[config.mk]
export PLATFORM = asap7
export DESIGN_NAME = pc_redirect_ctrl_flat
export DESIGN_NICKNAME = d
export VERILOG_FILES = /design/src/rtl/pc_redirect_ctrl_if.sv /design/src/rtl/pc_redirect_ctrl.sv /design/src/flat_wrapper.sv
export SDC_FILE = /design/constraint.sdc
export NUM_CORES = 1
export LEC_CHECK = 0
export CORE_ASPECT_RATIO = 1.4
export CORE_MARGIN = 1
export CORE_UTILIZATION = 25
export CORNER = BC
export CTS_CLUSTER_SIZE = 20
export DETAILED_ROUTE_END_ITERATION = 12
export DONT_BUFFER_PORTS = 1
export PLACE_DENSITY_LB_ADDON = 0.05
export SKIP_LAST_GASP = 1
export SYNTH_ARGS = -nofsm -noshare
export SYNTH_HDL_FRONTEND = slang
export SYNTH_SLANG_ARGS = --single-unit
[constraint.sdc]
# times in ps, capacitances in fF
create_clock -name clk -period 466 [get_ports clk]
set_input_delay 23.3 -clock clk [delete_from_list [all_inputs] [get_ports clk]]
set_output_delay 23.3 -clock clk [all_outputs]
set_load 1 [all_outputs]
[src/rtl/pc_redirect_ctrl_if.sv]
// Fetch-PC redirect bus: redirect requests and their targets in, fetch pc and flush/pending status out.
// master drives the requests (pipeline side); slave is the redirect controller.
interface pc_redirect_ctrl_if;
    logic        if_ready;
    logic        stall;
    logic        exc_req;
    logic        eret_req;
    logic [29:0] epc;
    logic        jr_req;
    logic [31:0] reg_index;
    logic        j_req;
    logic [25:0] instr_index;
    logic        br_req;
    logic [29:0] id_pc;
    logic [15:0] offset;
    logic [29:0] pc;
    logic        flush_if;
    logic        pend_busy;

    modport master (
        output if_ready, stall, exc_req, eret_req, epc, jr_req, reg_index,
               j_req, instr_index, br_req, id_pc, offset,
        input  pc, flush_if, pend_busy
    );

    modport slave (
        input  if_ready, stall, exc_req, eret_req, epc, jr_req, reg_index,
               j_req, instr_index, br_req, id_pc, offset,
        output pc, flush_if, pend_busy
    );
endinterface

[src/rtl/pc_redirect_ctrl.sv]
// Fetch PC sequencer with prioritised redirects; redirects that cannot advance are held in PEND.
// Optional macro DELAY_SLOT_EN: class-B (jr/j/br) redirects leave the delay slot unflushed.
module pc_redirect_ctrl (
    input  logic               clk,
    input  logic               rst,
    pc_redirect_ctrl_if.slave  bus
);
    localparam logic [0:0]  RUN      = 1'b0;
    localparam logic [0:0]  PEND     = 1'b1;
    localparam logic        CLS_A    = 1'b1;
    localparam logic        CLS_B    = 1'b0;
    localparam logic [29:0] EXC_VEC  = 30'h00001060;
    localparam logic [29:0] RESET_PC = 30'h00000C00;

    logic [0:0]  state_reg, state_next;
    logic [29:0] pc_reg, pc_next;
    logic [29:0] pend_pc_reg, pend_pc_next;
    logic        pend_cls_reg, pend_cls_next;

    logic        req_a, req_any;
    logic [29:0] new_tgt;
    logic [29:0] br_tgt;
    logic        new_cls;
    logic        sel_valid, sel_cls, sel_adv, seq_adv, apply;
    logic [29:0] sel_pc;
    logic        unused_reg_index_lsbs;

    assign unused_reg_index_lsbs = ^bus.reg_index[1:0];

    assign req_a   = bus.exc_req | bus.eret_req;
    assign req_any = req_a | bus.jr_req | bus.j_req | bus.br_req;
    assign new_cls = req_a ? CLS_A : CLS_B;
    assign br_tgt  = bus.id_pc + {{14{bus.offset[15]}}, bus.offset};

    always_comb begin
        new_tgt = br_tgt;
        if (bus.exc_req)       new_tgt = EXC_VEC;
        else if (bus.eret_req) new_tgt = bus.epc;
        else if (bus.jr_req)   new_tgt = bus.reg_index[31:2];
        else if (bus.j_req)    new_tgt = {bus.id_pc[29:26], bus.instr_index};
    end

    // In PEND only a class-A request may displace a latched class-B redirect.
    always_comb begin
        sel_valid = req_any;
        sel_pc    = new_tgt;
        sel_cls   = new_cls;
        if (state_reg == PEND) begin
            sel_valid = 1'b1;
            if (!(req_a && pend_cls_reg == CLS_B)) begin
                sel_pc  = pend_pc_reg;
                sel_cls = pend_cls_reg;
            end
        end
    end

    assign seq_adv = bus.if_ready & ~bus.stall;
    assign sel_adv = (sel_cls == CLS_A) ? bus.if_ready : seq_adv;
    assign apply   = sel_valid & sel_adv;

`ifdef DELAY_SLOT_EN
    assign bus.flush_if = apply & (sel_cls == CLS_A) & ~rst;
`else
    assign bus.flush_if = apply & ~rst;
`endif

    always_comb begin
        state_next    = state_reg;
        pc_next       = pc_reg;
        pend_pc_next  = pend_pc_reg;
        pend_cls_next = pend_cls_reg;
        if (apply) begin
            pc_next    = sel_pc;
            state_next = RUN;
        end else if (sel_valid) begin
            state_next    = PEND;
            pend_pc_next  = sel_pc;
            pend_cls_next = sel_cls;
        end else if (seq_adv) begin
            pc_next = pc_reg + 30'd1;
        end
    end

    always_ff @(posedge clk or posedge rst) begin
        if (rst) begin
            state_reg    <= RUN;
            pc_reg       <= RESET_PC;
            pend_pc_reg  <= '0;
            pend_cls_reg <= CLS_B;
        end else begin
            state_reg    <= state_next;
            pc_reg       <= pc_next;
            pend_pc_reg  <= pend_pc_next;
            pend_cls_reg <= pend_cls_next;
        end
    end

    assign bus.pc        = pc_reg;
    assign bus.pend_busy = (state_reg == PEND);
endmodule

[src/flat_wrapper.sv]
// flat-port wrapper written by rule: the top's interface ports become plain ports
module pc_redirect_ctrl_flat 
  (clk, rst, bus_if_ready, bus_stall, bus_exc_req, bus_eret_req, bus_epc, bus_jr_req, bus_reg_index, bus_j_req, bus_instr_index, bus_br_req, bus_id_pc, bus_offset, bus_pc, bus_flush_if, bus_pend_busy);
  pc_redirect_ctrl_if bus_i ();
  input  logic clk;
  input  logic rst;
  input wire logic [$bits(bus_i.if_ready)-1:0] bus_if_ready;
  input wire logic [$bits(bus_i.stall)-1:0] bus_stall;
  input wire logic [$bits(bus_i.exc_req)-1:0] bus_exc_req;
  input wire logic [$bits(bus_i.eret_req)-1:0] bus_eret_req;
  input wire logic [$bits(bus_i.epc)-1:0] bus_epc;
  input wire logic [$bits(bus_i.jr_req)-1:0] bus_jr_req;
  input wire logic [$bits(bus_i.reg_index)-1:0] bus_reg_index;
  input wire logic [$bits(bus_i.j_req)-1:0] bus_j_req;
  input wire logic [$bits(bus_i.instr_index)-1:0] bus_instr_index;
  input wire logic [$bits(bus_i.br_req)-1:0] bus_br_req;
  input wire logic [$bits(bus_i.id_pc)-1:0] bus_id_pc;
  input wire logic [$bits(bus_i.offset)-1:0] bus_offset;
  output wire logic [$bits(bus_i.pc)-1:0] bus_pc;
  output wire logic [$bits(bus_i.flush_if)-1:0] bus_flush_if;
  output wire logic [$bits(bus_i.pend_busy)-1:0] bus_pend_busy;
  assign bus_i.if_ready = bus_if_ready;
  assign bus_i.stall = bus_stall;
  assign bus_i.exc_req = bus_exc_req;
  assign bus_i.eret_req = bus_eret_req;
  assign bus_i.epc = bus_epc;
  assign bus_i.jr_req = bus_jr_req;
  assign bus_i.reg_index = bus_reg_index;
  assign bus_i.j_req = bus_j_req;
  assign bus_i.instr_index = bus_instr_index;
  assign bus_i.br_req = bus_br_req;
  assign bus_i.id_pc = bus_id_pc;
  assign bus_i.offset = bus_offset;
  assign bus_pc = bus_i.pc;
  assign bus_flush_if = bus_i.flush_if;
  assign bus_pend_busy = bus_i.pend_busy;
  pc_redirect_ctrl u_core (.clk(clk), .rst(rst), .bus(bus_i));
endmodule
[asap7_excerpts/config.mk]
# Some lines of asap7/config.mk
# The design's config.mk overrides what is set with ?=.
export DONT_USE_CELLS          = *x1p*_ASAP7* *xp*_ASAP7*
export DONT_USE_CELLS          += SDF* ICG*
export IO_PLACER_H             ?= M4
export IO_PLACER_V             ?= M5
export MIN_ROUTING_LAYER       ?= M2
export MIN_CLK_ROUTING_LAYER   ?= M4
export MAX_ROUTING_LAYER       ?= M7
[asap7_excerpts/tech.lef]
# Some lines of asap7/lef/asap7_tech_1x_201209.lef
LAYER M2
  TYPE ROUTING ;
  DIRECTION HORIZONTAL ;
  WIDTH 0.018 ;
  PITCH 0.045 0.036 ;
END M2
LAYER M3
  TYPE ROUTING ;
  DIRECTION VERTICAL ;
  PITCH 0.036 ;
  WIDTH 0.018 ;
END M3
LAYER M4
  TYPE ROUTING ;
  DIRECTION HORIZONTAL ;
  PITCH 0.048 ;
  WIDTH 0.024 ;
END M4
LAYER M5
  TYPE ROUTING ;
  DIRECTION VERTICAL ;
  PITCH 0.048 ;
  WIDTH 0.024 ;
END M5
LAYER M6
  TYPE ROUTING ;
  DIRECTION HORIZONTAL ;
  PITCH 0.064 ;
  WIDTH 0.032 ;
END M6
LAYER M7
  TYPE ROUTING ;
  DIRECTION VERTICAL ;
  PITCH 0.064 ;
  WIDTH 0.032 ;
  TYPE ROUTING ;
  DIRECTION VERTICAL ;
END M7
# Some lines of asap7/lef/asap7sc7p5t_28_R_1x_220121a.lef
SITE asap7sc7p5t
  CLASS CORE ;
  SIZE 0.054 BY 0.270 ;
END asap7sc7p5t
[asap7_excerpts/setRC.tcl]
# Some lines of asap7/setRC.tcl
# kohm/um and fF/um, for estimates until the routed wires are extracted.
set_layer_rc -layer M2 -resistance 4.62311E-02 -capacitance 1.84542E-01
set_layer_rc -layer M3 -resistance 3.63251E-02 -capacitance 1.53955E-01
set_layer_rc -layer M4 -resistance 2.03083E-02 -capacitance 1.89434E-01
set_layer_rc -layer M5 -resistance 1.93005E-02 -capacitance 1.71593E-01
set_layer_rc -layer M6 -resistance 1.18619E-02 -capacitance 1.76146E-01
set_layer_rc -layer M7 -resistance 1.25311E-02 -capacitance 1.47030E-01
set_wire_rc -signal -resistance 3.23151E-02 -capacitance 1.73323E-01
set_wire_rc -clock -resistance 5.13971E-02 -capacitance 1.44549E-01
[asap7_excerpts/cells.lib]
/* An excerpt, not the whole library; the values are those that the flow read. Cells: for some kinds
   of gate, the type with the most instances after synthesis of run 1. It also covers part of the
   worst setup path after synthesis of run 1. Delay tables are given for some arcs of that path, cut
   to the rows and columns near its slews and loads. Units and nominal conditions, the same in each
   file, are given once. Other cells, attributes and tables are omitted. */
/* asap7/lib/NLDM/asap7sc7p5t_AO_RVT_FF_nldm_211120.lib.gz */
library (asap7sc7p5t_AO_RVT_FF_nldm_211120) {
  delay_model : table_lookup;
  capacitive_load_unit (1,ff);
  leakage_power_unit : "1pW";
  time_unit : "1ps";
  voltage_unit : "1V";
  nom_temperature : 0;
  nom_voltage : 0.77;
  operating_conditions (PVT_0P77V_0C) {
    process : 1;
    temperature : 0;
    voltage : 0.77;
  }
  cell (AO21x1_ASAP7_75t_R) {
    area : 0.08748;
    leakage_power () {
      value : 82.0151;
    }
    pin (Y) {
      direction : output;
      function : "(A1 * A2) + (B)";
    }
    pin (A1) {
      direction : input;
      capacitance : 0.620008;
    }
    pin (A2) {
      direction : input;
      capacitance : 0.634173;
    }
    pin (B) {
      direction : input;
      capacitance : 0.634463;
    }
  }
}
/* asap7/lib/NLDM/asap7sc7p5t_INVBUF_RVT_FF_nldm_220122.lib.gz */
library (asap7sc7p5t_INVBUF_RVT_FF_nldm_211120) {
  cell (BUFx2_ASAP7_75t_R) {
    area : 0.0729;
    leakage_power () {
      value : 86.9786;
    }
    pin (Y) {
      direction : output;
      function : "A";
    }
    pin (A) {
      direction : input;
      capacitance : 0.577042;
    }
  }
  cell (INVx1_ASAP7_75t_R) {
    area : 0.04374;
    leakage_power () {
      value : 32.6162;
    }
    pin (Y) {
      direction : output;
      function : "!A";
    }
    pin (A) {
      direction : input;
      capacitance : 0.683716;
    }
  }
}
/* asap7/lib/NLDM/asap7sc7p5t_OA_RVT_FF_nldm_211120.lib.gz */
library (asap7sc7p5t_OA_RVT_FF_nldm_211120) {
  lu_table_template (delay_template_7x7_x1) {
    variable_1 : input_net_transition;
    variable_2 : total_output_net_capacitance;
  }
  cell (OA21x2_ASAP7_75t_R) {
    area : 0.10206;
    leakage_power () {
      value : 118.393;
    }
    pin (Y) {
      direction : output;
      function : "(A1 * B) + (A2 * B)";
      timing () {
        related_pin : "A2";
        timing_sense : positive_unate;
        timing_type : combinational;
        cell_rise (delay_template_7x7_x1) {
          index_1 ("5, 10, 20");
          index_2 ("1.44, 2.88, 5.76");
          values ( \
            "15.2143, 17.7537, 22.1247", \
            "16.5926, 19.1316, 23.4977", \
            "19.3188, 21.8512, 26.2193" \
          );
        }
      }
    }
    pin (A1) {
      direction : input;
      capacitance : 0.618357;
    }
    pin (A2) {
      direction : input;
      capacitance : 0.64849;
    }
    pin (B) {
      direction : input;
      capacitance : 0.636321;
    }
  }
}
/* asap7/lib/NLDM/asap7sc7p5t_SIMPLE_RVT_FF_nldm_211120.lib.gz */
library (asap7sc7p5t_SIMPLE_RVT_FF_nldm_250407) {
  lu_table_template (delay_template_7x7) {
    variable_1 : input_net_transition;
    variable_2 : total_output_net_capacitance;
  }
  cell (OR2x2_ASAP7_75t_R) {
    area : 0.08748;
    pin (Y) {
      direction : output;
      function : "(A) + (B)";
      timing () {
        related_pin : "B";
        timing_sense : positive_unate;
        timing_type : combinational;
        cell_fall (delay_template_7x7) {
          index_1 ("10, 20");
          index_2 ("1.44, 2.88");
          values ( \
            "17.7157, 20.1673", \
            "20.7449, 23.1828" \
          );
        }
      }
    }
    pin (A) {
      direction : input;
      capacitance : 0.574119;
    }
    pin (B) {
      direction : input;
      capacitance : 0.572042;
    }
  }
  cell (OR3x2_ASAP7_75t_R) {
    area : 0.10206;
    pin (Y) {
      direction : output;
      function : "(A) + (B) + (C)";
      timing () {
        related_pin : "A";
        timing_sense : positive_unate;
        timing_type : combinational;
        cell_fall (delay_template_7x7) {
          index_1 ("20, 40");
          index_2 ("1.44, 2.88, 5.76");
          values ( \
            "26.8068, 29.7121, 34.4338", \
            "32.2855, 35.246, 39.9826" \
          );
        }
      }
      timing () {
        related_pin : "C";
        timing_sense : positive_unate;
        timing_type : combinational;
        cell_fall (delay_template_7x7) {
          index_1 ("10, 20");
          index_2 ("2.88, 5.76, 11.52");
          values ( \
            "28.2422, 32.9567, 40.8896", \
            "29.9376, 34.6591, 42.5824" \
          );
        }
      }
    }
    pin (A) {
      direction : input;
      capacitance : 0.654571;
    }
    pin (B) {
      direction : input;
      capacitance : 0.613134;
    }
    pin (C) {
      direction : input;
      capacitance : 0.643408;
    }
  }
  cell (OR4x1_ASAP7_75t_R) {
    area : 0.10206;
    pin (Y) {
      direction : output;
      function : "(A) + (B) + (C) + (D)";
      timing () {
        related_pin : "D";
        timing_sense : positive_unate;
        timing_type : combinational;
        cell_fall (delay_template_7x7) {
          index_1 ("20, 40, 80");
          index_2 ("2.88, 5.76");
          values ( \
            "35.3639, 43.2724", \
            "37.8695, 45.8455", \
            "41.473, 49.6212" \
          );
        }
      }
    }
    pin (A) {
      direction : input;
      capacitance : 0.65693;
    }
    pin (B) {
      direction : input;
      capacitance : 0.613645;
    }
    pin (C) {
      direction : input;
      capacitance : 0.612334;
    }
    pin (D) {
      direction : input;
      capacitance : 0.630443;
    }
  }
  cell (XNOR2x1_ASAP7_75t_R) {
    area : 0.17496;
    pin (Y) {
      direction : output;
      function : "(A * B) + (!A * !B)";
      timing () {
        related_pin : "B";
        timing_sense : non_unate;
        timing_type : combinational;
        cell_rise (delay_template_7x7) {
          index_1 ("10, 20");
          index_2 ("0.72, 1.44");
          values ( \
            "8.69749, 10.626", \
            "10.4827, 12.7339" \
          );
        }
      }
    }
    pin (A) {
      direction : input;
      capacitance : 1.68122;
    }
    pin (B) {
      direction : input;
      capacitance : 1.69924;
    }
  }
}
/* asap7/lib/NLDM/asap7sc7p5t_SEQ_RVT_FF_nldm_220123.lib */
library (asap7sc7p5t_SEQ_RVT_FF_nldm_220123) {
  lu_table_template (delay_template_7x7) {
    variable_1 : input_net_transition;
    variable_2 : total_output_net_capacitance;
  }
  cell (DFFASRHQNx1_ASAP7_75t_R) {
    area : 0.37908;
    leakage_power () {
      value : 190.671;
    }
    pin (QN) {
      direction : output;
      function : "IQN";
      timing () {
        related_pin : "CLK";
        timing_sense : non_unate;
        timing_type : rising_edge;
        cell_fall (delay_template_7x7) {
          index_1 ("5, 10, 20");
          index_2 ("2.88, 5.76");
          values ( \
            "46.7566, 56.3899", \
            "48.2945, 57.9249", \
            "51.0991, 60.73" \
          );
        }
      }
    }
    pin (CLK) {
      direction : input;
      capacitance : 0.503152;
    }
    pin (D) {
      direction : input;
      capacitance : 0.623429;
    }
    pin (RESETN) {
      direction : input;
      capacitance : 0.802909;
    }
    pin (SETN) {
      direction : input;
      capacitance : 1.16446;
    }
    ff (IQN,IQNN) {
      clear : "!SETN";
      clocked_on : "CLK";
      next_state : "!D";
      preset : "!RESETN";
    }
  }
}
# Word level (Yosys, flattened, before mapping)
# Index checks and enable logic that the tools add are counted.
dict set report word_totals {
  reg_bits 62
  output_inout_bits 32
  input_bits 143
  elab_cells 39
}
dict set report op_classes {
  add_sub_neg 2
  n_eq_ne 1
  muxes 16
  bitwise_logic 11
  reduce_logical 5
}
# operator count
set ops {}
lappend ops {{30-bit two-way mux} 9}
lappend ops {{30-bit by 1-bit adder with 30-bit output, second input constant} 1}
lappend ops {{30-bit adder} 1}
lappend ops {{1-bit two-way mux} 7}
lappend ops {{1-bit inverter} 4}
lappend ops {{1-bit OR} 4}
lappend ops {{2-bit AND reduction} 2}
lappend ops {{2-bit nonzero test} 2}
lappend ops {{1-bit bitwise AND} 3}
lappend ops {{2-bit != test, second input constant} 1}
lappend ops {{1-bit logical AND} 1}

# Longest topological paths before layout
# Gate-level depths: netlist of run 1.
dict set report depth {
  ltp_word 8
  depth_mapped 12
}

# Least setup slack after synthesis of run 1
# Ideal clock, no wire load.
dict set report synth_path {
  path_type {register -> register}
  start {register u_core.pc_reg[0] (netlist: u_core.bus.pc[0])}
  end {register u_core.pc_reg[29] (netlist: u_core.bus.pc[29])}
  setup_slack_ps 106.2
  n_path_buf 0
  t_arrival_ps 345.2
  setup_time_ps 14.7
  path_stages_with_launch 11
  cell_sequence {DFFASRHQNx1 -> OR3x2 -> OR5x1 -> OR5x1 -> OR4x1 -> OR3x1 -> OR3x2 -> OR5x1 -> OR2x2 -> XNOR2x1 -> OA21x2}
}
dict set report synth_via {
  elab_chain_len 4
}
# element line
set synth_lines {}
lappend synth_lines {{start: declaration} pc_redirect_ctrl.sv:16} ;# logic [29:0] pc_reg, pc_next;
lappend synth_lines {{start signal: assignment} pc_redirect_ctrl.sv:92} ;# pc_reg <= pc_next;
lappend synth_lines {{30-bit by 1-bit adder with 30-bit output} pc_redirect_ctrl.sv:80} ;# pc_next = pc_reg + 30'd1;
lappend synth_lines {{30-bit two-way mux} pc_redirect_ctrl.sv:79} ;# end else if (seq_adv) begin
lappend synth_lines {{30-bit two-way mux} pc_redirect_ctrl.sv:75} ;# end else if (sel_valid) begin
lappend synth_lines {{30-bit two-way mux} pc_redirect_ctrl.sv:72} ;# if (apply) begin
# No other way between the ends. The select of a mux whose other input is x is not followed.
# A chain may end at the register's enable or synchronous reset.

# Worst setup path in the final report of run 1
# Ends and elaborated chain as after synthesis.

# The excerpt's cells in the synthesized netlist of run 1
# cell_type count area_um2
set synth_cells_by_type {}
lappend synth_cells_by_type {AO21x1 94 8.223}
lappend synth_cells_by_type {INVx1 79 3.455}
lappend synth_cells_by_type {DFFASRHQNx1 62 23.503}
lappend synth_cells_by_type {BUFx2 57 4.155}
lappend synth_cells_by_type {OA21x2 49 5.001}
lappend synth_cells_by_type {OR2x2 22 1.925}
lappend synth_cells_by_type {OR4x1 13 1.327}
lappend synth_cells_by_type {OR3x2 2 0.204}
lappend synth_cells_by_type {XNOR2x1 1 0.175}
lappend synth_cells_by_type {{types not in the excerpt (28)} 411 47.560}
lappend synth_cells_by_type {{all cells} 790 95.528}

# Cell delays on the worst setup path before layout of run 1
# Ideal clock, no wire load.
dict set report synth_path_start {
  path_type {register -> register}
  launch_clk_at_ps 0.0
}
# cell_type pins edge_in_out input_slew_ps fanout load_cap_fF arc_delay_ps
set synth_arcs {}
lappend synth_arcs {DFFASRHQNx1 {CLK to QN} {rise to fall} 0.0 5 3.05 45.8}
lappend synth_arcs {OR3x2 {A to Y} {fall to fall} 27.6 6 4.03 33.7}
lappend synth_arcs {OR5x1 {C to Y} {fall to fall} 17.0 4 2.94 40.4}
lappend synth_arcs {OR5x1 {E to Y} {fall to fall} 23.0 4 2.59 41.5}
lappend synth_arcs {OR4x1 {D to Y} {fall to fall} 21.4 6 3.75 37.9}
lappend synth_arcs {OR3x1 {B to Y} {fall to fall} 24.9 4 3.06 30.7}
lappend synth_arcs {OR3x2 {C to Y} {fall to fall} 20.0 6 4.18 32.1}
lappend synth_arcs {OR5x1 {E to Y} {fall to fall} 17.4 2 1.65 37.4}
lappend synth_arcs {OR2x2 {B to Y} {fall to fall} 16.6 2 2.30 21.2}
lappend synth_arcs {XNOR2x1 {B to Y} {fall to rise} 10.4 1 0.65 8.6}
lappend synth_arcs {OA21x2 {A2 to Y} {rise to rise} 13.1 1 0.62 16.0}
dict set report synth_capture {
  t_arrival_ps 345.2
  t_required_ps 451.3
  setup_slack_ps 106.2
}

==> impl_summary.log, run 1 <==
INFO  metric run_status = finished clean
INFO  metric htree_depth = 3
INFO  metric cts.repair_timing.setup_buffer_count = 0
INFO  metric worstHoldPathType = in -> reg
INFO  metric syn_area_per_cell = 0.121 sq um
INFO  metric vert_die_dim = 25.1 um
INFO  metric dr.pass1.iters = 4
INFO  metric detail_route.iter0.violations = 159
INFO  metric placedInstanceArea = 99.6 sq um
INFO  metric root_buffer = BUFx8_ASAP7_75t_R
INFO  metric rows = 85
INFO  metric grt_first_pass_wirelength = 4540 um
INFO  metric cts.clk_slew.worst_paths = 11 ps
INFO  metric worst_r2r_startpoint = u_core.bus.pc[0]
INFO  metric postSynthCellCount = 790
INFO  metric slew_headroom = 49.0%
INFO  metric timing.critical_path.from = u_core.bus.pc[0]
INFO  metric final_net_count = 963
INFO  metric peakVddDrop = 2.32 mV
INFO  metric num_vias = 7784
INFO  metric synth_compound_gate_area_share = 34.9%
INFO  metric area_growth_syn_to_layout = 7.39%
INFO  metric worst_r2r_endpoint = u_core.bus.pc[29]
INFO  metric worst-endpoint-arrival = 416 ps
INFO  metric power.static_leakage = 55.2 nW
INFO  metric synth_area = 95.5 sq um
INFO  metric synth_top_flop_cell = DFFASRHQNx1_ASAP7_75t_R
INFO  metric number_of_global_route_vias_before_repair = 7154
INFO  metric rsz_0062_raised_after_global_routing = no
INFO  metric antenna-diode-count = 0
INFO  metric tightestPinTransition = 163 ps
INFO  metric dpl.hpwl = 2470 um
INFO  metric timing.final.max_slew_violations = 0
INFO  metric worst_skew_pair.late_latency = 42 ps
INFO  metric worstSetupStartpointType = flop
INFO  metric routed_wirelength_normalized_by_instance_count = 3.19 um
INFO  metric worst_hold_launch = bus_exc_req
INFO  metric gp_routability_congestion = 0.536
INFO  metric hold-path-cell-count = 3
INFO  metric finalSetupViolations = 0
INFO  metric global_route_total_usage_across_every_layer = 8.00%
INFO  metric cts-resized-gates = 0
INFO  metric yosysSeqAreaShare = 24.6%
INFO  metric pin_count_of_the_biggest_net_entering_global_routing = 41
INFO  metric synth_simple_gate_area_share = 21.7%
INFO  metric synth_comb_area_leader = compound AO/OA/AOI/OAI gates
INFO  metric synth_adder_area_share = 1.86%
INFO  metric clock_tree.buffer_depth = 2
INFO  metric start_util = 25.3%
INFO  metric drt_drc = 0
INFO  metric timing.clock.skew = 2.26 ps
INFO  metric timing.final.crit_period = 389 ps
INFO  metric tritoncts.num_buffers = 9
INFO  metric port_buffers = 0
INFO  metric synthesized_flop_and_latch_total = 62
INFO  metric utilization = 27.1%
INFO  metric detail_route.vias_per_cell = 7.85
INFO  metric period_share = 83.6%
INFO  metric floorplan.die_area = 465 sq um
INFO  metric final_hold_viol_count = 0
INFO  metric worstSetupPathType = reg -> reg
INFO  metric yosys.cell_types.count = 37
INFO  metric total_wirelength_of_the_detailed_routed_design = 3160 um
INFO  metric async_reset_ff_share = 100%
INFO  metric drt.antenna.violating_nets = 0
INFO  metric die_w = 18.5 um
INFO  metric end_of_the_worst_hold_path = u_core.pend_pc_reg[1]
INFO  metric timing.fmax = 2.57 GHz
INFO  metric numClockSinks = 62
INFO  metric layout-drive-gt1-share = 31.1%
INFO  metric fin_setup_tns = 0 ps
INFO  metric reg2reg_setup_slack = 77 ps
INFO  metric floorplan.io_pins = 175
INFO  metric worstPathMaxFanout = 6
INFO  metric tritoncts_clock_tree = built
INFO  metric design_area = 103 sq um
INFO  metric synth.yosys.warnings = 1
INFO  metric yosys.area_share.xor_xnor = 8.91%
INFO  metric fp.coreArea = 378 sq um
INFO  metric setup.worst_path.end_class = flop
INFO  metric worst_reg2reg_path_depth = 10
INFO  metric maxCapViolations = 0
INFO  metric power_per_cell_area = 7300 mW/mm^2
INFO  metric required = 493 ps
INFO  metric grt_overflow = 0
## layer usage
layer | global-route usage [%] | wire (um) | vias up
M1 | - | - | 2865
M2 | 16.8 | 1180 | 4393
M3 | 15.4 | 1480 | 437
M4 | 4.10 | 340 | 89
M5 | 3.03 | 161 | 0
M6 | 0 | 0 | 0
M7 | 0 | 0 | -
## per-stage QoR
| step | hold slack (ps) | worst slack [ps] | std cells | total power [mW] |
|---|---|---|---|---|
| 6_report | 2.64 | 76.6 | 992 | 0.749 |
| 3_3_place_gp | 33.1 | 86.0 | 971 | 0.539 |
| 4_1_cts | 0.274 | 79.7 | 991 | 0.757 |
| 5_1_grt | 0.186 | 71.0 | 992 | 0.779 |
| 3_5_place_dp | 33.8 | 82.8 | 971 | 0.541 |
| 2_1_floorplan | 36.6 | 106 | 851 | 0.519 |
## cell usage in the layout (no fill, tap or decap), types with 13 or more instances in the layout
cell type,instances
OA21x2_ASAP7_75t_R,49
OA211x2_ASAP7_75t_R,31
INVx1_ASAP7_75t_R,78
OR2x2_ASAP7_75t_R,22
OR3x1_ASAP7_75t_R,30
OR4x1_ASAP7_75t_R,13
TIEHIx1_ASAP7_75t_R,62
AO32x1_ASAP7_75t_R,29
XNOR2x2_ASAP7_75t_R,35
AO221x1_ASAP7_75t_R,20
BUFx8_ASAP7_75t_R,14
DFFASRHQNx1_ASAP7_75t_R,62
AND3x1_ASAP7_75t_R,22
NOR2x1_ASAP7_75t_R,28
AO21x1_ASAP7_75t_R,94
NAND2x1_ASAP7_75t_R,34
AOI21x1_ASAP7_75t_R,22
XOR2x2_ASAP7_75t_R,17
AND2x2_ASAP7_75t_R,48
OAI21x1_ASAP7_75t_R,22
## area by class of cell
| cell class | instances | area [sq um] |
|---|---|---|
| clock buffers | 14 | 2.45 |
| multi-input cells | 591 | 64.4 |
| well taps | 170 | 4.96 |
| repair buffers | 14 | 1.12 |
| inverters | 79 | 3.47 |
| fillers | 1796 | 275 |
| tie cells | 62 | 2.71 |
| flip-flops and latches | 62 | 23.5 |
## cells in the mapped netlist (all sizes together), types with 4 or more instances
cell type,number,area (sq um)
AND5,7,0.816
OAI21,22,2.57
NOR2,28,2.45
AO21,94,8.22
AND3,22,1.92
OR5,11,1.28
DFFASRHQN,62,23.5
OR3,32,2.83
INV,79,3.46
AO222,4,0.700
OA21,49,5.00
OA211,31,3.62
AO32,29,3.38
AO221,20,2.92
AOI22,5,0.729
AO22,8,1.05
OR2,22,1.92
OAI22,6,0.875
NAND2,34,2.97
OA222,4,0.700
BUF,57,4.16
AND2,48,4.20
AND4,7,0.714
AOI21,22,2.57
XNOR2,36,5.79
OR4,13,1.33
MAJ,12,1.57
XOR2,17,2.73
## power by group
group / switching [mW] / internal, mW / total [mW]
Combinational: 0.138 / 0.151 / 0.289
Clock: 0.0777 / 0.135 / 0.212
Sequential: 0.0320 / 0.215 / 0.247
## cell families after synthesis
kind of cell | Yosys count
and+or+nand+nor | 226
other | 1
AOI/OAI and AO/OA | 299
DFF | 62
xor gates and xnor gates | 53
buffers and inverters | 136
adders and majority gates | 13
## critical path, cell delays in order (launching register included)
cell	delay (ps)
DFFASRHQNx1_ASAP7_75t_R	51
OR3x2_ASAP7_75t_R	36
OR5x1_ASAP7_75t_R	43
OR5x1_ASAP7_75t_R	45
OR4x1_ASAP7_75t_R	42
OR3x1_ASAP7_75t_R	33
OR3x2_ASAP7_75t_R	33
OR5x1_ASAP7_75t_R	39
OR2x2_ASAP7_75t_R	22
XNOR2x1_ASAP7_75t_R	9
OA21x2_ASAP7_75t_R	16
## worst max-delay path by stage
stage | end | slack, ps | cells past startpoint
after global routing | u_core.bus.pc[29] | 71 | 10
after floorplan | u_core.bus.pc[29] | 106 | 10
after global placement | u_core.bus.pc[29] | 86 | 10
after detailed placement | u_core.bus.pc[29] | 83 | 10
after CTS | u_core.bus.pc[29] | 80 | 10
final | u_core.bus.pc[29] | 77 | 10
## what timing repair did
item / CTS / global route
hold buffers: 6 / 1
setup endpoints to repair: 0 / 0
hold endpoints to repair: 33 / 2
Note: power is estimated with default switching activity, not from simulation.
==> run 2, diff against run 1 <==
- clock period: 466 -> 342 ps (I/O delays scaled with it)
==> impl_summary.log, run 2 (same netlist as run 1, synthesis figures left out) <==
INFO  metric layout.cells.most_common_list = 94 x AO21x1_ASAP7_75t_R, 78 x INVx1_ASAP7_75t_R, 62 x DFFASRHQNx1_ASAP7_75t_R, 62 x TIEHIx1_ASAP7_75t_R, 49 x OA21x2_ASAP7_75t_R (unchanged)
INFO  metric run_status = finished clean (unchanged)
INFO  metric seq_power_share = 31.8% (was 33.0%)
INFO  metric worst_skew_pair.late_latency = 41 ps (was 42 ps)
INFO  metric number_of_global_route_vias_before_repair = 7301 (was 7154)
INFO  metric detail_route.iter0.violations = 136 (was 159)
INFO  metric rsz_0062_raised_after_global_routing = no (unchanged)
INFO  metric peakVddDrop = 3.46 mV (was 2.32 mV)
INFO  metric timing.critical_path.max_delay_family = simple AND/OR/NAND/NOR gates (unchanged)
INFO  metric required = 369 ps (was 493 ps)
INFO  metric grt_first_pass_wirelength = 4560 um (was 4540 um)
INFO  metric power.switching = 0.346 mW (was 0.248 mW)
INFO  metric setup.worst_path.end_class = flop (unchanged)
INFO  metric final_hold_viol_count = 0 (unchanged)
INFO  metric buf_inv_stages_crit_path = 0 (unchanged)
INFO  metric critical_path.slowest_cell = DFFASRHQNx1_ASAP7_75t_R (unchanged)
INFO  metric root_buffer = BUFx8_ASAP7_75t_R (unchanged)
INFO  metric clock_tree.buffer_depth = 2 (unchanged)
INFO  metric wl_m3 = 1500 um (was 1480 um)
INFO  metric routed_wirelength_normalized_by_instance_count = 3.08 um (was 3.19 um)
INFO  metric utilization = 27.8% (was 27.1%)
INFO  metric maxCapViolations = 0 (unchanged)
INFO  metric power.static_leakage = 57.6 nW (was 55.2 nW)
INFO  metric dr.pass1.iters = 6 (was 4)
INFO  metric worstSetupStartpointType = flop (unchanged)
INFO  metric global_route_total_usage_across_every_layer = 8.02% (was 8.00%)
INFO  metric detail_route.vias_per_cell = 7.72 (was 7.85)
INFO  metric fp.coreArea = 378 sq um (unchanged)
INFO  metric worstPathMaxFanout = 6 (unchanged)
INFO  metric power.share.combinational = 39.9% (was 38.6%)
INFO  metric timing.fmax = 3.00 GHz (was 2.57 GHz)
INFO  metric dpl.hpwl = 2520 um (was 2470 um)
INFO  metric tritoncts_clock_tree = built (unchanged)
INFO  metric worst_hold_margin = 2.45 ps (was 2.64 ps)
INFO  metric tightestPinTransition = 171 ps (was 163 ps)
INFO  metric timing.final.crit_period = 333 ps (was 389 ps)
INFO  metric drt_drc = 0 (unchanged)
INFO  metric m2_length = 1150 um (was 1180 um)
INFO  metric critPathMaxStageDelay = 42 ps (was 51 ps)
INFO  metric htree_depth = 3 (unchanged)
INFO  metric vert_die_dim = 25.1 um (unchanged)
INFO  metric worstSetupPathType = reg -> reg (unchanged)
INFO  metric finalSetupViolations = 0 (unchanged)
INFO  metric rows = 85 (unchanged)
INFO  metric final_net_count = 993 (was 963)
INFO  metric num_vias = 7907 (was 7784)
INFO  metric timing.clock.skew = 2.09 ps (was 2.26 ps)
INFO  metric port_buffers = 0 (unchanged)
INFO  metric grt_overflow = 0 (unchanged)
INFO  metric start_util = 25.3% (unchanged)
INFO  metric pin_count_of_the_biggest_net_entering_global_routing = 41 (unchanged)
INFO  metric m4_wirelength_from_detailed_routing = 360 um (was 340 um)
INFO  metric antenna-diode-count = 0 (unchanged)
INFO  metric placedInstanceArea = 101 sq um (was 99.6 sq um)
INFO  metric gp_routability_congestion = 0.545 (was 0.536)
INFO  metric area_growth_syn_to_layout = 10.1% (was 7.39%)
INFO  metric switching_share = 33.2% (about the same)
INFO  metric power.total = 1.04 mW (was 0.749 mW)
INFO  metric clock_power_share = 28.2% (was 28.4%)
INFO  metric floorplan.die_area = 465 sq um (unchanged)
INFO  metric cts.clk_slew.worst_paths = 11 ps (about the same)
INFO  metric highest-signal-layer = M5 (unchanged)
INFO  metric path_common_cell = OR5x1_ASAP7_75t_R (unchanged)
INFO  metric period_share = 97.5% (was 83.6%)
INFO  metric drt.antenna.violating_nets = 0 (unchanged)
INFO  metric timing.final.max_slew_violations = 0 (unchanged)
INFO  metric layout-drive-gt1-share = 33.8% (was 31.1%)
INFO  metric power.internal = 0.695 mW (was 0.500 mW)
INFO  metric crit_chain = OR3x2, OR5x1, OR5x1, OR4x2, OR3x1, OR3x2, OR5x1, OR2x2, XNOR2x1, OA21x2 (was OR3x2, OR5x1, OR5x1, OR4x1, OR3x1, OR3x2, OR5x1, OR2x2, XNOR2x1, OA21x2)
INFO  metric worst-endpoint-arrival = 361 ps (was 416 ps)
INFO  metric numClockSinks = 62 (unchanged)
INFO  metric design_area = 105 sq um (was 103 sq um)
INFO  metric die_w = 18.5 um (unchanged)
INFO  metric power_per_cell_area = 9890 mW/mm^2 (was 7300 mW/mm^2)
INFO  metric worstHoldPathType = in -> reg (unchanged)
INFO  metric total_wirelength_of_the_detailed_routed_design = 3150 um (was 3160 um)
INFO  metric layout.cells.most_common = AO21x1_ASAP7_75t_R (unchanged)
INFO  metric floorplan.io_pins = 175 (unchanged)
INFO  metric tritoncts.num_buffers = 9 (unchanged)
INFO  metric slew_headroom = 46.7% (was 49.0%)
-- run 2: metal layers --
| metal | GRT usage (%) | vias up |
|---|---|---|
| M1 | - | 2927 |
| M3 | 15.8 | 466 |
| M7 | 0 | - |
| M4 | 4.26 | 100 |
| M2 | 16.5 | 4414 |
| M6 | 0 | 0 |
| M5 | 2.78 | 0 |
-- run 2: layout make-up --
| cell class | count | area, sq um |
|---|---|---|
| clock buffers | 14 | 2.41 |
| inverters | 79 | 3.47 |
| multi-input cells | 591 | 64.4 |
| flip-flops and latches | 62 | 23.5 |
| repair buffers | 44 | 3.59 |
| clock inverters | 2 | 0.146 |
| fillers | 1850 | 273 |
| tie cells | 62 | 2.71 |
| well taps | 170 | 4.96 |
-- run 2: repair_timing --
item	CTS	global route
resized for setup	0	1
setup buffers	1	1
gates cloned	0	0
endpoints found under the hold margin	26	0
hold buffers	18	0
setup endpoints to repair	1	2
pin swaps	3	2
-- run 2: power groups by stage --
stage	sequential (mW)	clock [mW]	combinational, mW
after detailed placement	0.336	0	0.414
after floorplan	0.335	0	0.372
after global routing	0.335	0.309	0.439
after CTS	0.332	0.300	0.420
final	0.331	0.294	0.415
after global placement	0.335	0	0.413
-- run 2: through the flow --
| step | setup slack, ps | TNS [ps] | instances |
|---|---|---|---|
| floorplan | -6.11 | -6.11 | 851 |
| global placement | 4.98 | 0 | 988 |
| detailed placement | 3.69 | 0 | 988 |
| CTS | 0.739 | 0 | 1023 |
| global route | 0.443 | 0 | 1024 |
| finish | 8.53 | 0 | 1024 |
-- run 2: worst paths after layout --
path	from	end	slack [ps]	cells after the start
setup / recovery	u_core.bus.pc[2]	u_core.bus.pc[29]	9	10
hold / removal	bus_exc_req	u_core.pend_cls_reg	2	2
setup reg to reg	u_core.bus.pc[2]	u_core.bus.pc[29]	9	10
hold reg to reg	u_core.pend_pc_reg[15]	u_core.pend_pc_reg[15]	39	1
max in group asynchronous	rst	u_core.pend_pc_reg[22]	267	3
min in group asynchronous	rst	u_core.bus.pc[19]	4	2
==> run 3, diff against run 2 <==
- PLACE_DENSITY_LB_ADDON: 0.05 -> default
==> impl_summary.log, run 3 (same netlist as run 1, synthesis figures left out) <==
INFO  metric gp_routability_congestion = 0.564 (was 0.545)
INFO  metric grt_overflow = 0 (unchanged)
INFO  metric setup.worst_path.end_class = flop (unchanged)
INFO  metric finalSetupViolations = 0 (unchanged)
INFO  metric grt_first_pass_wirelength = 4310 um (was 4560 um)
INFO  metric tritoncts_clock_tree = built (unchanged)
INFO  metric num_vias = 8063 (was 7907)
INFO  metric worstHoldPathType = in -> async (was in -> reg)
INFO  metric fp.coreArea = 378 sq um (unchanged)
INFO  metric vert_die_dim = 25.1 um (unchanged)
INFO  metric final_hold_viol_count = 0 (unchanged)
INFO  metric drt.antenna.violating_nets = 0 (unchanged)
INFO  metric required = 369 ps (about the same)
INFO  metric dr.pass1.iters = 5 (was 6)
INFO  metric tritoncts.num_buffers = 9 (unchanged)
INFO  metric pin_count_of_the_biggest_net_entering_global_routing = 41 (unchanged)
INFO  metric groute.layer.m3.usage = 14.4% (was 15.8%)
INFO  metric worstPathMaxFanout = 4 (was 6)
INFO  metric timing.final.crit_period = 333 ps (about the same)
INFO  metric peak_usage_layer_in_the_global_routing_report = M2 (unchanged)
INFO  metric htree_depth = 3 (unchanged)
INFO  metric timing.final.max_slew_violations = 0 (unchanged)
INFO  metric floorplan.io_pins = 175 (unchanged)
INFO  metric rsz_0062_raised_after_global_routing = no (unchanged)
INFO  metric rows = 85 (unchanged)
INFO  metric dpl.hpwl = 2390 um (was 2520 um)
INFO  metric dpl.cell_count = 987 (was 988)
INFO  metric detail_route.vias_per_cell = 7.90 (was 7.72)
INFO  metric layout-drive-gt1-share = 33.6% (was 33.8%)
INFO  metric power_per_cell_area = 9870 mW/mm^2 (was 9890 mW/mm^2)
INFO  metric run_status = finished clean (unchanged)
INFO  metric tightestPinTransition = 147 ps (was 171 ps)
INFO  metric antenna-diode-count = 0 (unchanged)
INFO  metric clock_tree.buffer_depth = 2 (unchanged)
INFO  metric timing.fmax = 3.00 GHz (about the same)
INFO  metric floorplan.die_area = 465 sq um (unchanged)
INFO  metric root_buffer = BUFx8_ASAP7_75t_R (unchanged)
INFO  metric numClockSinks = 62 (unchanged)
INFO  metric worstSetupPathType = reg -> reg (unchanged)
INFO  metric utilization = 27.8% (about the same)
INFO  metric number_of_global_route_vias_before_repair = 7225 (was 7301)
INFO  metric routed_wirelength_normalized_by_instance_count = 2.90 um (was 3.08 um)
INFO  metric area_growth_syn_to_layout = 9.91% (was 10.1%)
INFO  metric slew_headroom = 54.0% (was 46.7%)
INFO  metric layout.cells.most_common = AO21x1_ASAP7_75t_R (unchanged)
INFO  metric instances_no_fill = 1021 (was 1024)
INFO  metric layout.cells.most_common_list = 94 x AO21x1_ASAP7_75t_R, 78 x INVx1_ASAP7_75t_R, 62 x DFFASRHQNx1_ASAP7_75t_R, 62 x TIEHIx1_ASAP7_75t_R, 49 x OA21x2_ASAP7_75t_R (unchanged)
INFO  metric power.static_leakage = 57.5 nW (was 57.6 nW)
INFO  metric worst-endpoint-arrival = 360 ps (was 361 ps)
INFO  metric final_net_count = 991 (was 993)
INFO  metric start_util = 25.3% (unchanged)
INFO  metric maxCapViolations = 0 (unchanged)
INFO  metric grt.m2_usage = 15.7% (was 16.5%)
INFO  metric worstSetupStartpointType = flop (unchanged)
INFO  metric cts.clk_slew.worst_paths = 11 ps (about the same)
INFO  metric port_buffers = 0 (unchanged)
INFO  metric peakVddDrop = 2.55 mV (was 3.46 mV)
INFO  metric reg2reg_setup_slack = 9 ps (about the same)
INFO  metric m4_usage = 3.73% (was 4.26%)
INFO  metric die_w = 18.5 um (unchanged)
INFO  metric global_route_total_usage_across_every_layer = 7.47% (was 8.02%)
INFO  metric detail_route.iter0.violations = 185 (was 136)
INFO  metric total_wirelength_of_the_detailed_routed_design = 2960 um (was 3150 um)
INFO  metric worst_skew_pair.late_latency = 41 ps (about the same)
INFO  metric timing.clock.skew = 3.01 ps (was 2.09 ps)
INFO  metric drt_drc = 0 (unchanged)
INFO  metric period_share = 97.3% (was 97.5%)
## run 3: cell count changes in the layout (fill, tap and decap cells not counted)
cell	before	now
BUFx12_ASAP7_75t_R	1	3
BUFx3_ASAP7_75t_R	26	23
BUFx6f_ASAP7_75t_R	0	1
BUFx8_ASAP7_75t_R	12	9
OR3x1_ASAP7_75t_R	30	29
OR3x2_ASAP7_75t_R	2	3
OR4x1_ASAP7_75t_R	12	13
OR4x2_ASAP7_75t_R	1	0
## run 3: metrics by stage
step	worst slack (ps)	hold WS (ps)	TNS [ps]	total power [mW]	area, sq um
after global placement	10.2	34.3	0	0.744	101
final	9.18	1.63	0	1.04	105
after floorplan	-6.11	33.0	-6.11	0.707	98.2
after detailed placement	8.55	34.4	0	0.747	101
after global routing	1.11	1.70	0	1.07	105
after CTS	7.52	0.200	0	1.04	105
## run 3: metal layers
metal	share of wire (%)	wire length, um
M7	0	0
M6	0	0
M5	5.0	149
M4	13	379
M3	47	1380
M2	36	1050
## run 3: final timing paths
check / start / to / cells after the start
max in group asynchronous: rst / u_core.bus.pc[18] / 3
worst min register to register: u_core.pend_pc_reg[27] / u_core.pend_pc_reg[27] / 1
min in group clk: bus_epc[0] / u_core.pend_pc_reg[0] / 4
worst min-delay path: rst / u_core.bus.pc[15] / 2
worst max register to register: u_core.bus.pc[9] / u_core.bus.pc[29] / 10
worst max-delay path: u_core.bus.pc[9] / u_core.bus.pc[29] / 10
## run 3: report_power, final
group / internal (mW) / total, mW / leakage [nW] / switching (mW)
Sequential: 0.293 / 0.332 / 7.23 / 0.0390
Combinational: 0.217 / 0.415 / 48.1 / 0.198
Clock: 0.184 / 0.290 / 2.20 / 0.106
Total: 0.693 / 1.04 / 57.5 / 0.343
## run 3: timing repair
item,in CTS,in global routing
setup buffers,0,1
setup endpoints to repair,0,1
resized for setup,0,1
hold buffers,18,0
endpoints found under the hold margin,54,0
## run 3: area by class of cell
class | count | area, sq um
Inverter | 79 | 3.47
Timing Repair Buffer | 42 | 3.47
Fill cell | 1764 | 273
Clock buffer | 13 | 2.35
Tap cell | 170 | 4.96
Multi-Input combinational cell | 591 | 64.4
Sequential cell | 62 | 23.5
Clock inverter | 2 | 0.146
Tie cell | 62 | 2.71
## run 3: worst max-delay path: stages, from the launching register on
cell and delay [ps]:
DFFASRHQNx1_ASAP7_75t_R 45, OR3x1_ASAP7_75t_R 23, OR5x1_ASAP7_75t_R 40, OR5x1_ASAP7_75t_R 42, OR4x1_ASAP7_75t_R 31, OR3x2_ASAP7_75t_R 30
OR3x2_ASAP7_75t_R 28, OR5x1_ASAP7_75t_R 31, OR2x2_ASAP7_75t_R 21, XNOR2x1_ASAP7_75t_R 9, OA21x2_ASAP7_75t_R 16
